===== config.mk =====
export PLATFORM = ihp-sg13g2
export DESIGN_NAME = snake_game_fsm
export DESIGN_NICKNAME = d
export VERILOG_FILES = /design/src/rtl/snake_game_fsm.sv
export SDC_FILE = /design/constraint.sdc
export NUM_CORES = 1
export LEC_CHECK = 0
export BUFFER_PORTS_ARGS = -buffer_cell sg13g2_buf_2
export CORE_ASPECT_RATIO = 1.5
export CORE_UTILIZATION = 60
export DETAILED_ROUTE_END_ITERATION = 8
export GPL_ROUTABILITY_DRIVEN = 0
export GPL_TIMING_DRIVEN = 0
export PLACE_DENSITY = 0.87
export REMOVE_ABC_BUFFERS = 1
export SETUP_SLACK_MARGIN = 0.02
export SLEW_MARGIN = 20
export SYNTH_ARGS = -nofsm -noshare
export SYNTH_HDL_FRONTEND = slang
export SYNTH_SLANG_ARGS = --single-unit
export TNS_END_PERCENT = 20

===== constraint.sdc =====
create_clock -name board_clk -period 3.7 [get_ports board_clk]
set_input_delay 0 -clock board_clk [delete_from_list [all_inputs] [get_ports board_clk]]
set_output_delay 0 -clock board_clk [all_outputs]
set_load 0.05 [all_outputs]

===== src/rtl/snake_game_fsm.sv =====
`default_nettype none
// =============================================================================
// snake_game_fsm: snake game core state machine on a 16x16 wrapping grid
// Revision: 1.0 - initial release
// =============================================================================
module snake_game_fsm #(
  parameter int         MAX_LEN   = 16,
  parameter int         LEN_W     = 5,
  parameter int         START_LEN = 3,
  parameter logic [7:0] FOOD_INIT = 8'h3C,
  parameter logic [7:0] LFSR_SEED = 8'hA5
) (
  input  logic                   board_clk,
  input  logic                   reset,
  input  logic                   game_tick,
  input  logic                   btn_u,
  input  logic                   btn_d,
  input  logic                   btn_l,
  input  logic                   btn_r,
  input  logic                   start_ack,
  output logic                   Qi,
  output logic                   Qm,
  output logic                   Qc,
  output logic                   Qh,
  output logic                   Qe,
  output logic                   Qw,
  output logic                   Ql,
  output logic                   Qu,
  output logic [7:0]             food,
  output logic [LEN_W-1:0]       length,
  output logic [MAX_LEN*8-1:0]   locations
);

  localparam logic [7:0] S_INIT = 8'b0000_0001;
  localparam logic [7:0] S_MOVE = 8'b0000_0010;
  localparam logic [7:0] S_COMP = 8'b0000_0100;
  localparam logic [7:0] S_HIT  = 8'b0000_1000;
  localparam logic [7:0] S_EAT  = 8'b0001_0000;
  localparam logic [7:0] S_WIN  = 8'b0010_0000;
  localparam logic [7:0] S_LOSE = 8'b0100_0000;
  localparam logic [7:0] S_UPD  = 8'b1000_0000;

  // Encoding chosen so that the reverse of any direction is dir ^ 1
  localparam logic [1:0] DIR_U = 2'd0;
  localparam logic [1:0] DIR_D = 2'd1;
  localparam logic [1:0] DIR_L = 2'd2;
  localparam logic [1:0] DIR_R = 2'd3;

  localparam logic [LEN_W-1:0] START_LEN_L = LEN_W'(START_LEN);
  localparam logic [LEN_W-1:0] MAX_LEN_L   = LEN_W'(MAX_LEN);

  logic [7:0]       state_q, state_d;
  logic [1:0]       dir_q, dir_d, pend_dir_q, pend_dir_d;
  logic [7:0]       next_head_q, next_head_d;
  logic [7:0]       food_q, food_d, lfsr_q, lfsr_d;
  logic [LEN_W-1:0] length_q, length_d;
  logic             grow_q, grow_d;
  logic [7:0]       seg_q [MAX_LEN];
  logic [7:0]       seg_d [MAX_LEN];
  logic             btn_valid, eat, hit, cand_used;
  logic [1:0]       btn_dir;

  function automatic logic [7:0] seg_init(input int i);
    return (i < START_LEN) ? 8'h88 - 8'(i) : 8'hFF;
  endfunction

  function automatic logic [7:0] step_pos(input logic [7:0] p, input logic [1:0] d);
    logic [3:0] x, y;
    x = p[3:0];
    y = p[7:4];
    case (d)
      DIR_U:   y = y - 4'd1;
      DIR_D:   y = y + 4'd1;
      DIR_L:   x = x - 4'd1;
      default: x = x + 4'd1;
    endcase
    return {y, x};
  endfunction

  always_comb begin
    btn_valid = 1'b1;
    btn_dir   = DIR_R;
    if (btn_u)      btn_dir = DIR_U;
    else if (btn_d) btn_dir = DIR_D;
    else if (btn_l) btn_dir = DIR_L;
    else if (btn_r) btn_dir = DIR_R;
    else            btn_valid = 1'b0;
  end

  always_comb begin
    state_d     = state_q;
    dir_d       = dir_q;
    pend_dir_d  = pend_dir_q;
    next_head_d = next_head_q;
    food_d      = food_q;
    length_d    = length_q;
    grow_d      = grow_q;
    seg_d       = seg_q;
    lfsr_d      = {lfsr_q[6:0], lfsr_q[7] ^ lfsr_q[5] ^ lfsr_q[4] ^ lfsr_q[3]};
    eat         = (next_head_q == food_q);
    hit         = 1'b0;
    cand_used   = 1'b0;
    // The tail cell only counts as occupied when the snake is about to grow
    for (int i = 0; i < MAX_LEN; i++) begin
      if (seg_q[i] == next_head_q) begin
        if (LEN_W'(i) + LEN_W'(1) < length_q) hit = 1'b1;
        if (eat && (LEN_W'(i) + LEN_W'(1) == length_q)) hit = 1'b1;
      end
      if ((LEN_W'(i) < length_q) && (seg_q[i] == lfsr_q)) cand_used = 1'b1;
    end

    case (state_q)
      S_INIT: if (start_ack) state_d = S_MOVE;
      S_MOVE: begin
        if (btn_valid && (btn_dir != (dir_q ^ 2'b01))) pend_dir_d = btn_dir;
        if (game_tick) state_d = S_COMP;
      end
      S_COMP: begin
        dir_d       = pend_dir_q;
        next_head_d = step_pos(seg_q[0], pend_dir_q);
        state_d     = S_HIT;
      end
      S_HIT: begin
        if (hit) begin
          state_d = S_LOSE;
        end else begin
          grow_d  = eat;
          state_d = S_UPD;
        end
      end
      S_UPD: begin
        for (int i = 1; i < MAX_LEN; i++) seg_d[i] = seg_q[i-1];
        seg_d[0] = next_head_q;
        if (grow_q) begin
          length_d = length_q + LEN_W'(1);
          state_d  = (length_q + LEN_W'(1) == MAX_LEN_L) ? S_WIN : S_EAT;
        end else begin
          state_d = S_MOVE;
        end
      end
      S_EAT: begin
        if (!cand_used) begin
          food_d  = lfsr_q;
          state_d = S_MOVE;
        end
      end
      S_WIN, S_LOSE: begin
        if (start_ack) begin
          state_d     = S_INIT;
          dir_d       = DIR_R;
          pend_dir_d  = DIR_R;
          next_head_d = 8'h00;
          food_d      = FOOD_INIT;
          length_d    = START_LEN_L;
          grow_d      = 1'b0;
          for (int i = 0; i < MAX_LEN; i++) seg_d[i] = seg_init(i);
        end
      end
      default: state_d = S_INIT;
    endcase
  end

  always_ff @(posedge board_clk) begin
    if (reset) begin
      state_q     <= S_INIT;
      dir_q       <= DIR_R;
      pend_dir_q  <= DIR_R;
      next_head_q <= 8'h00;
      food_q      <= FOOD_INIT;
      lfsr_q      <= LFSR_SEED;
      length_q    <= START_LEN_L;
      grow_q      <= 1'b0;
      for (int i = 0; i < MAX_LEN; i++) seg_q[i] <= seg_init(i);
    end else begin
      state_q     <= state_d;
      dir_q       <= dir_d;
      pend_dir_q  <= pend_dir_d;
      next_head_q <= next_head_d;
      food_q      <= food_d;
      lfsr_q      <= lfsr_d;
      length_q    <= length_d;
      grow_q      <= grow_d;
      for (int i = 0; i < MAX_LEN; i++) seg_q[i] <= seg_d[i];
    end
  end

  assign Qi     = state_q[0];
  assign Qm     = state_q[1];
  assign Qc     = state_q[2];
  assign Qh     = state_q[3];
  assign Qe     = state_q[4];
  assign Qw     = state_q[5];
  assign Ql     = state_q[6];
  assign Qu     = state_q[7];
  assign food   = food_q;
  assign length = length_q;

  generate
    for (genvar g = 0; g < MAX_LEN; g++) begin : g_loc
      assign locations[8*g +: 8] = seg_q[g];
    end
  endgenerate

endmodule
`default_nettype wire


==> metrics.csv, run 1 <==
metric;value;unit
result of the run;finished, violations left;
violations in the final reports;max-fanout violations;
initial standard-cell utilization of the core;61.0;%
post-detailed-route wirelength per cell;30.8;um
Syn-to-layout area delta;19.1;%
worst hold margin;0.174;ns
Primary FF master, synth;sg13g2_dfrbpq_1;
worst clock skew on the final layout;0.0143;ns
crit-path leading delay family;simple AND/OR/NAND/NOR gates;
crit path max-delay cell type;sg13g2_buf_1;
vias after detailed routing;10800;
Synth Register Bits;170;
maximum clock path buffer count;3;
start-to-end type of the worst setup path;reg -> reg;
drt first pass iters;5;
Rows;59;
number of failing hold endpoints at the final stage;0;
number of DRC violations after detailed routing;0;
Post-Synthesis Cells;1281;
die boundary width;186;um
wire length on Metal3;21300;um
master cell of the clock root buffer;sg13g2_buf_8;
cells along the critical path;buf_1 > buf_1 > xnor2_1 > nand4_1 > nor3_1 > nor4_1 > nand4_1 > mux2_1 > buf_1 > or2_1 > a21oi_1;
count of buffer and inverter cells on the critical path;3;
ratio of cells with drive above 1 in the final layout;13.0;%
DR WL Metal4;5990;um
register-to-register setup slack;1.05;ns
Vias/cell;6.32;
post-CTS resize count;0;
maximum number of pins on one net before global-route repair;17;
HPWL after DPL;39500;um
sequential-to-total area share from yosys stat;40.8;%
buffers added on ports;156;
setup repair bufs after CTS;0;
H-tree levels;5;
DRT Wirelength;52500;um
antenna-violating nets left;0;
Hold Crit Class;in -> reg;
IR Drop Worst-Case VDD;3180;uV
CTS buffer count;49;
Placed Instance Area;22700;um2
CTS tree;done;
leakage;741;nW
Final setup violation count;0;
crit end category;register;
core outline area;33500;um2
Worst EP required;3.94;ns
count of final max-slew check failures;0;
relative max-transition margin;83.5;%
Top cell by count, worst path;sg13g2_buf_1;
clock-pin slew on the worst setup and hold paths;0.03;ns
die extent in y;261;um
number of buffers added to fix hold violations after cts;6;
die area;48500;um2
data arrival time at the worst-slack endpoint;2.89;ns
number of max-fanout violations in the final report;1;
setup repair after global routing missed its margin;no;
Pwr per Cell Area;185;nW/um2
Total Nets Final;1706;
largest stage delay on the critical path;0.36;ns
number of DRC markers in iteration 0;1182;
Design Area, Final;24300;um2
number of I/O pins;157;
crit path time final;2.65;ns
Synth cell types;36;
transition time of the tightest slew-check pin;0.414;ns
Antenna diodes;0;
global-route wire length before repair;78200;um
vias in the first global route;10200;
Crit Path Max Fanout;8;
maximum clock frequency;378;MHz
Well-Tap Cells;0;
Overall Global Routing Usage;14.2;%
startpoint class of the critical path;register;
combined area of all synthesized cells;20400;um2
count of yosys warnings during synthesis;1;
post-layout power;4.51;mW
number of sinks on the clock net;170;
sum of overflow across all layers after global routing;0;
initial antenna violation count;0;
Max-Cap Viols;0;
Avg Inst Size Synth;15.9;um2
crit share post-route;71.5;%
Worst-Skew Late Latency;0.38;ns
Metal2 routed wirelength after detailed routing;25000;um
==> area by class of cell <==
| class | count | area (um2) |
|---|---|---|
| Timing Repair Buffer | 306 | 2560 |
| Sequential cell | 170 | 8330 |
| Tie cell | 170 | 1230 |
| Multi-Input combinational cell | 988 | 10600 |
| Clock inverter | 10 | 54.4 |
| Inverter | 13 | 72.6 |
| Clock buffer | 49 | 1500 |
| Fill cell | 1504 | 9180 |
==> cell families after synthesis <==
group / Yosys count / share of synthesized area [%]
compound gates: 205 / 9.57
mux: 2 / 0.178
flops: 170 / 40.8
other cells: 1 / 0.0355
simple gates: 503 / 22.3
xor+xnor: 278 / 19.8
buf+inv: 122 / 7.42
==> placed cells by master (no fill, tap or decap), types with 6 or more instances in the layout <==
cell type and instances:
sg13g2_buf_2 156, sg13g2_nand4_1 45, sg13g2_nor3_1 29, sg13g2_nand3_1 25, sg13g2_a22oi_1 21, sg13g2_nor2_1 43
sg13g2_dlygate4sd3_1 6, sg13g2_nor4_2 6, sg13g2_nor4_1 31, sg13g2_nand2_1 145, sg13g2_and2_1 7, sg13g2_dfrbpq_1 170
sg13g2_xnor2_1 156, sg13g2_tiehi 170, sg13g2_a21oi_1 34, sg13g2_nor2b_1 12, sg13g2_inv_1 22, sg13g2_xor2_1 122
sg13g2_o21ai_1 138, sg13g2_buf_1 144, sg13g2_or2_1 14, sg13g2_buf_8 33, sg13g2_and4_1 6, sg13g2_nand2b_1 122
sg13g2_buf_16 16
==> synthesized netlist by cell type, drive strengths merged, types with 2 or more instances <==
master	instances	area [um2]
nand3	25	227
a22oi	21	228
dfrbpq	170	8330
and3	3	38.1
buf	109	1440
nor2	45	334
inv	13	72.6
nand2b	122	1110
and2	7	63.5
and4	6	87.1
nand3b	4	50.8
or4	3	43.5
or2	14	127
nand2	145	1050
nor3	33	328
o21ai	138	1250
a221oi	4	58.1
xor2	122	1770
a21oi	38	367
a21o	4	50.8
nand4	45	490
mux2	2	36.3
nor2b	12	109
or3	2	25.4
xnor2	156	2260
nor4	37	468
==> worst paths after layout <==
kind / from / end / depth (start not counted)
worst max-delay path: lfsr_q[2] / food[6] / 11
worst min-delay path: btn_r / pend_dir_q[0] / 6
worst max register to register: lfsr_q[2] / food[6] / 11
worst min register to register: food[1] / food[1] / 2
==> flip-flops by register name, summed over array words and instances, names as in the netlist <==
signal and count:
next_head_q 8, pend_dir_q 2, food 8, dir_q 2, lfsr_q 8, state_q 8
locations 128, grow_q 1, length 5
==> metal layers <==
metal   track usage, %  up-vias  share of wire, %
Metal1               -     5112                 -
Metal2            35.8     4876                48
Metal3            20.2      759                41
Metal4            2.31       29                11
Metal5               0        -              0.45
==> stage by stage <==
stage | instances | util, % | TNS, ns | worst slack (ns)
floorplan | 1341 | - | -58.99 | -0.562
global placement | 1497 | 64.5 | -306.95 | -2.55
detailed placement | 1641 | 67.7 | 0 | 1.16
CTS | 1706 | 72.6 | 0 | 1.11
global route | 1706 | 72.6 | 0 | 0.934
finish | 1706 | 72.6 | 0 | 1.05
==> tightest hold or removal path: cells and delay by family <==
family	cells	cell delay, ns
and+or+nand+nor	4	0.33
AOI/OAI and AO/OA	1	0.11
buffers and inverters	1	0.06
==> power breakdown <==
group / internal [mW] / switching, mW / total (mW)
clock network: 1.29 / 0.627 / 1.92
registers: 2.31 / 0.0124 / 2.33
logic: 0.0919 / 0.177 / 0.269
total: 3.70 / 0.816 / 4.51
Note: power is estimated with default switching activity, not from simulation.
==> run 2: changes to the inputs <==
CORE_UTILIZATION = 59   (was 60)
PLACE_DENSITY = 0.85   (was 0.87)
clock period = 2.5 ns   (was 3.7 ns; I/O delays follow)
==> metrics.csv, run 2 (same netlist as run 1, synthesis figures left out) <==
metric;value;unit;change
result of the run;finished, violations left;;
violations in the final reports;max-fanout violations;;
crit share post-route;97.8;%;+26 points
Syn-to-layout area delta;19.3;%;
maximum clock frequency;409;MHz;+8.3%
H-tree levels;5;;unchanged
switching power total;1.21;mW;+48%
ratio of cells with drive above 1 in the final layout;14.0;%;+1.0 points
Well-Tap Cells;0;;unchanged
worst hold margin;0.161;ns;-0.0126 ns
Design Area, Final;24400;um2;+0.14%
Placed Instance Area;22700;um2;about the same
global-route wire length before repair;78500;um;+0.39%
Metal3 global-route usage;20.5;%;+0.33 points
leakage;755;nW;+1.9%
largest stage delay on the critical path;0.34;ns;-0.02 ns
total area of sequential cells;8330;um2;unchanged
Hold Crit Class;in -> reg;;
Worst EP required;2.74;ns;-1.20 ns
vias in the first global route;10300;;+0.67%
initial standard-cell utilization of the core;60.6;%;-0.39 points
Worst-Skew Late Latency;0.38;ns;about the same
die extent in y;263;um;+0.73%
cells along the critical path;buf_1 > buf_2 > xnor2_1 > nand4_1 > nor4_1 > nor4_1 > nand4_1 > mux2_1 > buf_1 > nor2b_1 > o21ai_1;;
HPWL after DPL;39300;um;-0.42%
crit end category;register;;
proportion of power drawn by flip-flops and latches;51.6;%;about the same
maximum clock path buffer count;3;;unchanged
Min-Delay Path Depth;6;;unchanged
number of I/O pins;157;;unchanged
area of the multi-input gates;10600;um2;about the same
master cell of the clock root buffer;sg13g2_buf_8;;
Max-Cap Viols;0;;unchanged
number of DRC violations after detailed routing;0;;unchanged
number of failing hold endpoints at the final stage;0;;unchanged
start-to-end type of the worst setup path;reg -> reg;;
transition time of the tightest slew-check pin;0.419;ns;+0.00473 ns
antenna-violating nets left;0;;unchanged
Metal2 routing resource usage after global routing;35.2;%;-0.64 points
Top Usage Layer GRT;Metal2;;
worst clock skew on the final layout;0.0146;ns;+0.000292 ns
most frequent standard cell in the layout excluding fill and tap cells;sg13g2_buf_2;;
initial antenna violation count;0;;unchanged
IR Drop Worst-Case VDD;17300;uV;+440%
switching share of total power;18.1;%;-0.037 points
post-detailed-route wirelength per cell;31.1;um;+0.94%
buffers added on ports;156;;unchanged
core outline area;33700;um2;+0.64%
share of power burned in the clock network;42.6;%;about the same
CTS buffer count;49;;unchanged
worst reg-to-reg path cell count;11;;unchanged
internal power component;5.47;mW;+48%
number of filler cells placed in the layout;1527;;+1.5%
Total Nets Final;1706;;unchanged
number of sinks on the clock net;170;;unchanged
Rows;59;;unchanged
Vias/cell;6.37;;+0.86%
maximum number of pins on one net before global-route repair;17;;unchanged
clock-pin slew on the worst setup and hold paths;0.03;ns;about the same
CTS tree;done;;
global routing Metal4 resource utilization;2.10;%;-0.21 points
sum of overflow across all layers after global routing;0;;unchanged
number of standard cells in the final layout excluding fillers;1706;;unchanged
startpoint class of the critical path;register;;
# placed instances;1640;;-0.061%
DRT Wirelength;53000;um;+0.94%
die area;49100;um2;+1.4%
relative max-transition margin;83.3;%;-0.19 points
data arrival time at the worst-slack endpoint;2.69;ns;-0.20 ns
Overall Global Routing Usage;14.1;%;-0.098 points
number of max-fanout violations in the final report;1;;unchanged
vias after detailed routing;10900;;+0.86%
most frequent cells in the layout;171 x sg13g2_buf_2, 170 x sg13g2_dfrbpq_1, 170 x sg13g2_tiehi, 156 x sg13g2_xnor2_1, 145 x sg13g2_nand2_1;;
final sum of negative setup slack;0;ns;unchanged
max FFs per register;128;;unchanged
Antenna diodes;0;;unchanged
Final setup violation count;0;;unchanged
drt first pass iters;7;;+2
crit path max-delay cell type;sg13g2_buf_1;;
combinational share of power;5.9;%;about the same
number of DRC markers in iteration 0;963;;-19%
die boundary width;187;um;+0.68%
Crit Path Max Fanout;8;;unchanged
crit path time final;2.44;ns;-0.203 ns
count of final max-slew check failures;0;;unchanged
Pwr per Cell Area;274;nW/um2;+48%
setup repair after global routing missed its margin;no;;
==> run 2: cell types whose count changed in the layout (fill, tap and decap cells not counted) <==
cell / delta
sg13g2_buf_1: -15
sg13g2_nor2_1: -2
sg13g2_nor2_2: +2
sg13g2_buf_2: +15
==> run 2: through the flow <==
step / utilization (%) / setup slack (ns) / total power [mW]
6_report: 72.3 / 0.0555 / 6.68
5_1_grt: 72.3 / 0.00202 / 6.82
4_1_cts: 72.1 / 0.0324 / 6.66
3_5_place_dp: 67.2 / 0.00420 / 3.83
3_3_place_gp: 64.1 / -3.84 / 3.79
2_1_floorplan: - / -1.76 / 3.71
==> run 2: cell type report <==
type | count | share of cell area (%)
inverter | 13 | 0.298
sequential | 170 | 34.2
tie | 170 | 5.06
clock buffer | 49 | 6.17
timing repair buffer | 306 | 10.6
clock inverter | 10 | 0.223
multi-input combinational | 988 | 43.4
==> run 2: repair_timing <==
item                       CTS  global route
pin swaps                    0             1
hold endpoints to repair     8             0
setup endpoints to repair    8            42
setup buffers                0             1
hold buffers                 6             0
gates resized for setup      3            14
==> run 2: power groups by stage <==
stage	Sequential [mW]	Combinational [mW]	Clock [mW]
final	3.44	0.393	2.84
after global routing	3.44	0.420	2.96
after CTS	3.44	0.376	2.84
after detailed placement	3.47	0.364	0
after global placement	3.53	0.261	0
after floorplan	3.51	0.198	0
==> run 2: final timing paths <==
kind | start | endpoint | slack (ns)
worst max register to register | lfsr_q[1] | food[3] | 0.06
worst max-delay path | lfsr_q[1] | food[3] | 0.06
worst min register to register | food[0] | food[0] | 0.33
worst min-delay path | btn_r | pend_dir_q[0] | 0.16
==> run 2: metal layers <==
metal / part of all wire (%) / wire length (um) / up-vias
Metal5: 0.29 / 154 / -
Metal3: 41 / 21900 / 771
Metal4: 11 / 5970 / 25
Metal2: 47 / 25000 / 4976
Metal1: - / - / 5097
==> run 2: worst max-delay path, delay by kind of cell (launching register included) <==
| kind | cells | cell delay, ns |
|---|---|---|
| buffers and inverters | 3 | 0.80 |
| DFF | 1 | 0.27 |
| and+or+nand+nor | 5 | 0.89 |
| xor gates and xnor gates | 1 | 0.13 |
| AOI/OAI and AO/OA | 1 | 0.08 |
| muxes | 1 | 0.15 |
==> run 3: changes to the inputs <==
PLACE_DENSITY = 0.87   (was 0.85)
==> metrics.csv, run 3 (same netlist as run 1, synthesis figures left out) <==
metric;value;unit;change
Syn-to-layout area delta;19.1;%;
CTS buffer count;49;;unchanged
relative max-transition margin;82.8;%;-0.46 points
ratio of cells with drive above 1 in the final layout;13.8;%;-0.17 points
data arrival time at the worst-slack endpoint;2.72;ns;+0.03 ns
crit path max-delay cell type;sg13g2_buf_1;;
number of failing hold endpoints at the final stage;0;;unchanged
most frequent cells in the layout;170 x sg13g2_dfrbpq_1, 170 x sg13g2_tiehi, 170 x sg13g2_buf_2, 156 x sg13g2_xnor2_1, 145 x sg13g2_nand2_1;;
Crit Path Max Fanout;8;;unchanged
Total Nets Final;1705;;-0.059%
vias after detailed routing;11000;;+0.92%
Pwr per Cell Area;275;nW/um2;+0.29%
Max-Cap Viols;0;;unchanged
Overall Global Routing Usage;14.4;%;+0.33 points
crit path time final;2.46;ns;+0.0143 ns
count of final max-slew check failures;0;;unchanged
antenna-violating nets left;0;;unchanged
Worst-Skew Late Latency;0.39;ns;about the same
crit-path leading delay family;buffers and inverters;;
master cell of the clock root buffer;sg13g2_buf_8;;
Well-Tap Cells;0;;unchanged
drt first pass iters;5;;-2
Hold Crit Class;in -> reg;;
result of the run;finished, violations left;;
sum of overflow across all layers after global routing;0;;unchanged
Rows;59;;unchanged
max FFs per register;128;;unchanged
# placed instances;1639;;-0.061%
worst clock skew on the final layout;0.0212;ns;+0.00658 ns
count of buffer and inverter cells on the critical path;3;;unchanged
transition time of the tightest slew-check pin;0.430;ns;+0.0115 ns
maximum clock path buffer count;3;;unchanged
die boundary width;187;um;unchanged
area of the multi-input gates;10600;um2;about the same
crit end category;register;;
global-route wire length before repair;80400;um;+2.5%
core outline area;33700;um2;unchanged
startpoint class of the critical path;register;;
crit share post-route;98.3;%;+0.57 points
number of max-fanout violations in the final report;1;;unchanged
Final setup violation count;0;;unchanged
initial antenna violation count;0;;unchanged
maximum number of pins on one net before global-route repair;17;;unchanged
Vias/cell;6.43;;+0.98%
Worst EP required;2.76;ns;+0.02 ns
cells along the critical path;buf_1 > buf_1 > xor2_1 > nor4_2 > nand2_1 > buf_1 > o21ai_1 > a221oi_1 > nand4_1 > nor3_1 > mux2_1;;
vias in the first global route;10600;;+2.9%
total area of sequential cells;8330;um2;unchanged
buffers added on ports;156;;unchanged
number of filler cells placed in the layout;1470;;-3.7%
die extent in y;263;um;unchanged
violations in the final reports;max-fanout violations;;
maximum clock frequency;407;MHz;-0.58%
number of I/O pins;157;;unchanged
worst hold margin;0.0674;ns;-0.0941 ns
clock-pin slew on the worst setup and hold paths;0.03;ns;about the same
largest stage delay on the critical path;0.34;ns;about the same
IR Drop Worst-Case VDD;6370;uV;-63%
initial standard-cell utilization of the core;60.6;%;unchanged
worst reg-to-reg path cell count;11;;unchanged
Top cell by count, worst path;sg13g2_buf_1;;
leakage;768;nW;+1.6%
DRT Wirelength;54200;um;+2.2%
number of DRC violations after detailed routing;0;;unchanged
CTS tree;done;;
HPWL after DPL;39700;um;+1.1%
Min-Delay Path Depth;4;;-2
final sum of negative setup slack;0;ns;unchanged
die area;49100;um2;unchanged
number of sinks on the clock net;170;;unchanged
critical path depth in cells;11;;unchanged
Antenna diodes;0;;unchanged
register-to-register setup slack;0.04;ns;about the same
number of DRC markers in iteration 0;1063;;+10%
start-to-end type of the worst setup path;reg -> reg;;
H-tree levels;5;;unchanged
number of standard cells in the final layout excluding fillers;1705;;-0.059%
post-detailed-route wirelength per cell;31.8;um;+2.3%
[run 3: cell types whose count changed in the layout (fill, tap and decap cells not counted), sizes merged]
cell	change
dlygate4sd3	-1
[run 3: area by class of cell]
cell class,instances,area share [%]
Sequential cell,170,34.2
Multi-Input combinational cell,988,43.5
Clock inverter,10,0.224
Tie cell,170,5.07
Inverter,13,0.298
Clock buffer,49,6.18
Timing Repair Buffer,305,10.5
[run 3: metrics by stage]
| stage | cell area [um2] | total power, mW | utilization (%) | worst slack (ns) |
|---|---|---|---|---|
| after floorplan | 20200 | 3.71 | - | -1.76 |
| after global placement | 21600 | 3.79 | 64.1 | -3.81 |
| after detailed placement | 22700 | 3.83 | 67.2 | -0.00332 |
| after CTS | 24300 | 6.66 | 72.1 | 0.0358 |
| after global routing | 24300 | 6.84 | 72.2 | -0.00820 |
| final | 24300 | 6.69 | 72.2 | 0.0413 |
[run 3: worst reg2reg max path: stages (launching register included)]
cell             delay (ns)
sg13g2_dfrbpq_1        0.17
sg13g2_buf_1           0.20
sg13g2_buf_1           0.34
sg13g2_xor2_1          0.21
sg13g2_nor4_2          0.12
sg13g2_nand2_1         0.11
sg13g2_buf_1           0.22
sg13g2_o21ai_1         0.10
sg13g2_a221oi_1        0.22
sg13g2_nand4_1         0.26
sg13g2_nor3_1          0.20
sg13g2_mux2_1          0.21
[run 3: where the power goes]
part           internal, mW  switching [mW]
combinational         0.137           0.258
sequential             3.42          0.0188
clock                  1.91           0.941
[run 3: final timing paths]
check,startpoint,end
setup / recovery,next_head_q[7],grow_q
hold / removal,reset,next_head_q[6]
setup reg to reg,next_head_q[7],grow_q
hold reg to reg,food[0],food[0]
[run 3: timing repair]
item | CTS | global route
endpoints found under the setup margin | 8 | 19
setup buffers | 0 | 2
endpoints found under the hold margin | 5 | 0
hold buffers | 5 | 0
resized for setup | 4 | 10
pin swaps | 0 | 1
cloned | 0 | 0
[run 3: metal layers]
| layer | share of wire (%) | wire length, um | GRT usage, % |
|---|---|---|---|
| Metal5 | 0.23 | 123 | 0 |
| Metal4 | 13 | 6780 | 3.05 |
| Metal3 | 40 | 21700 | 20.4 |
| Metal2 | 47 | 25600 | 35.8 |
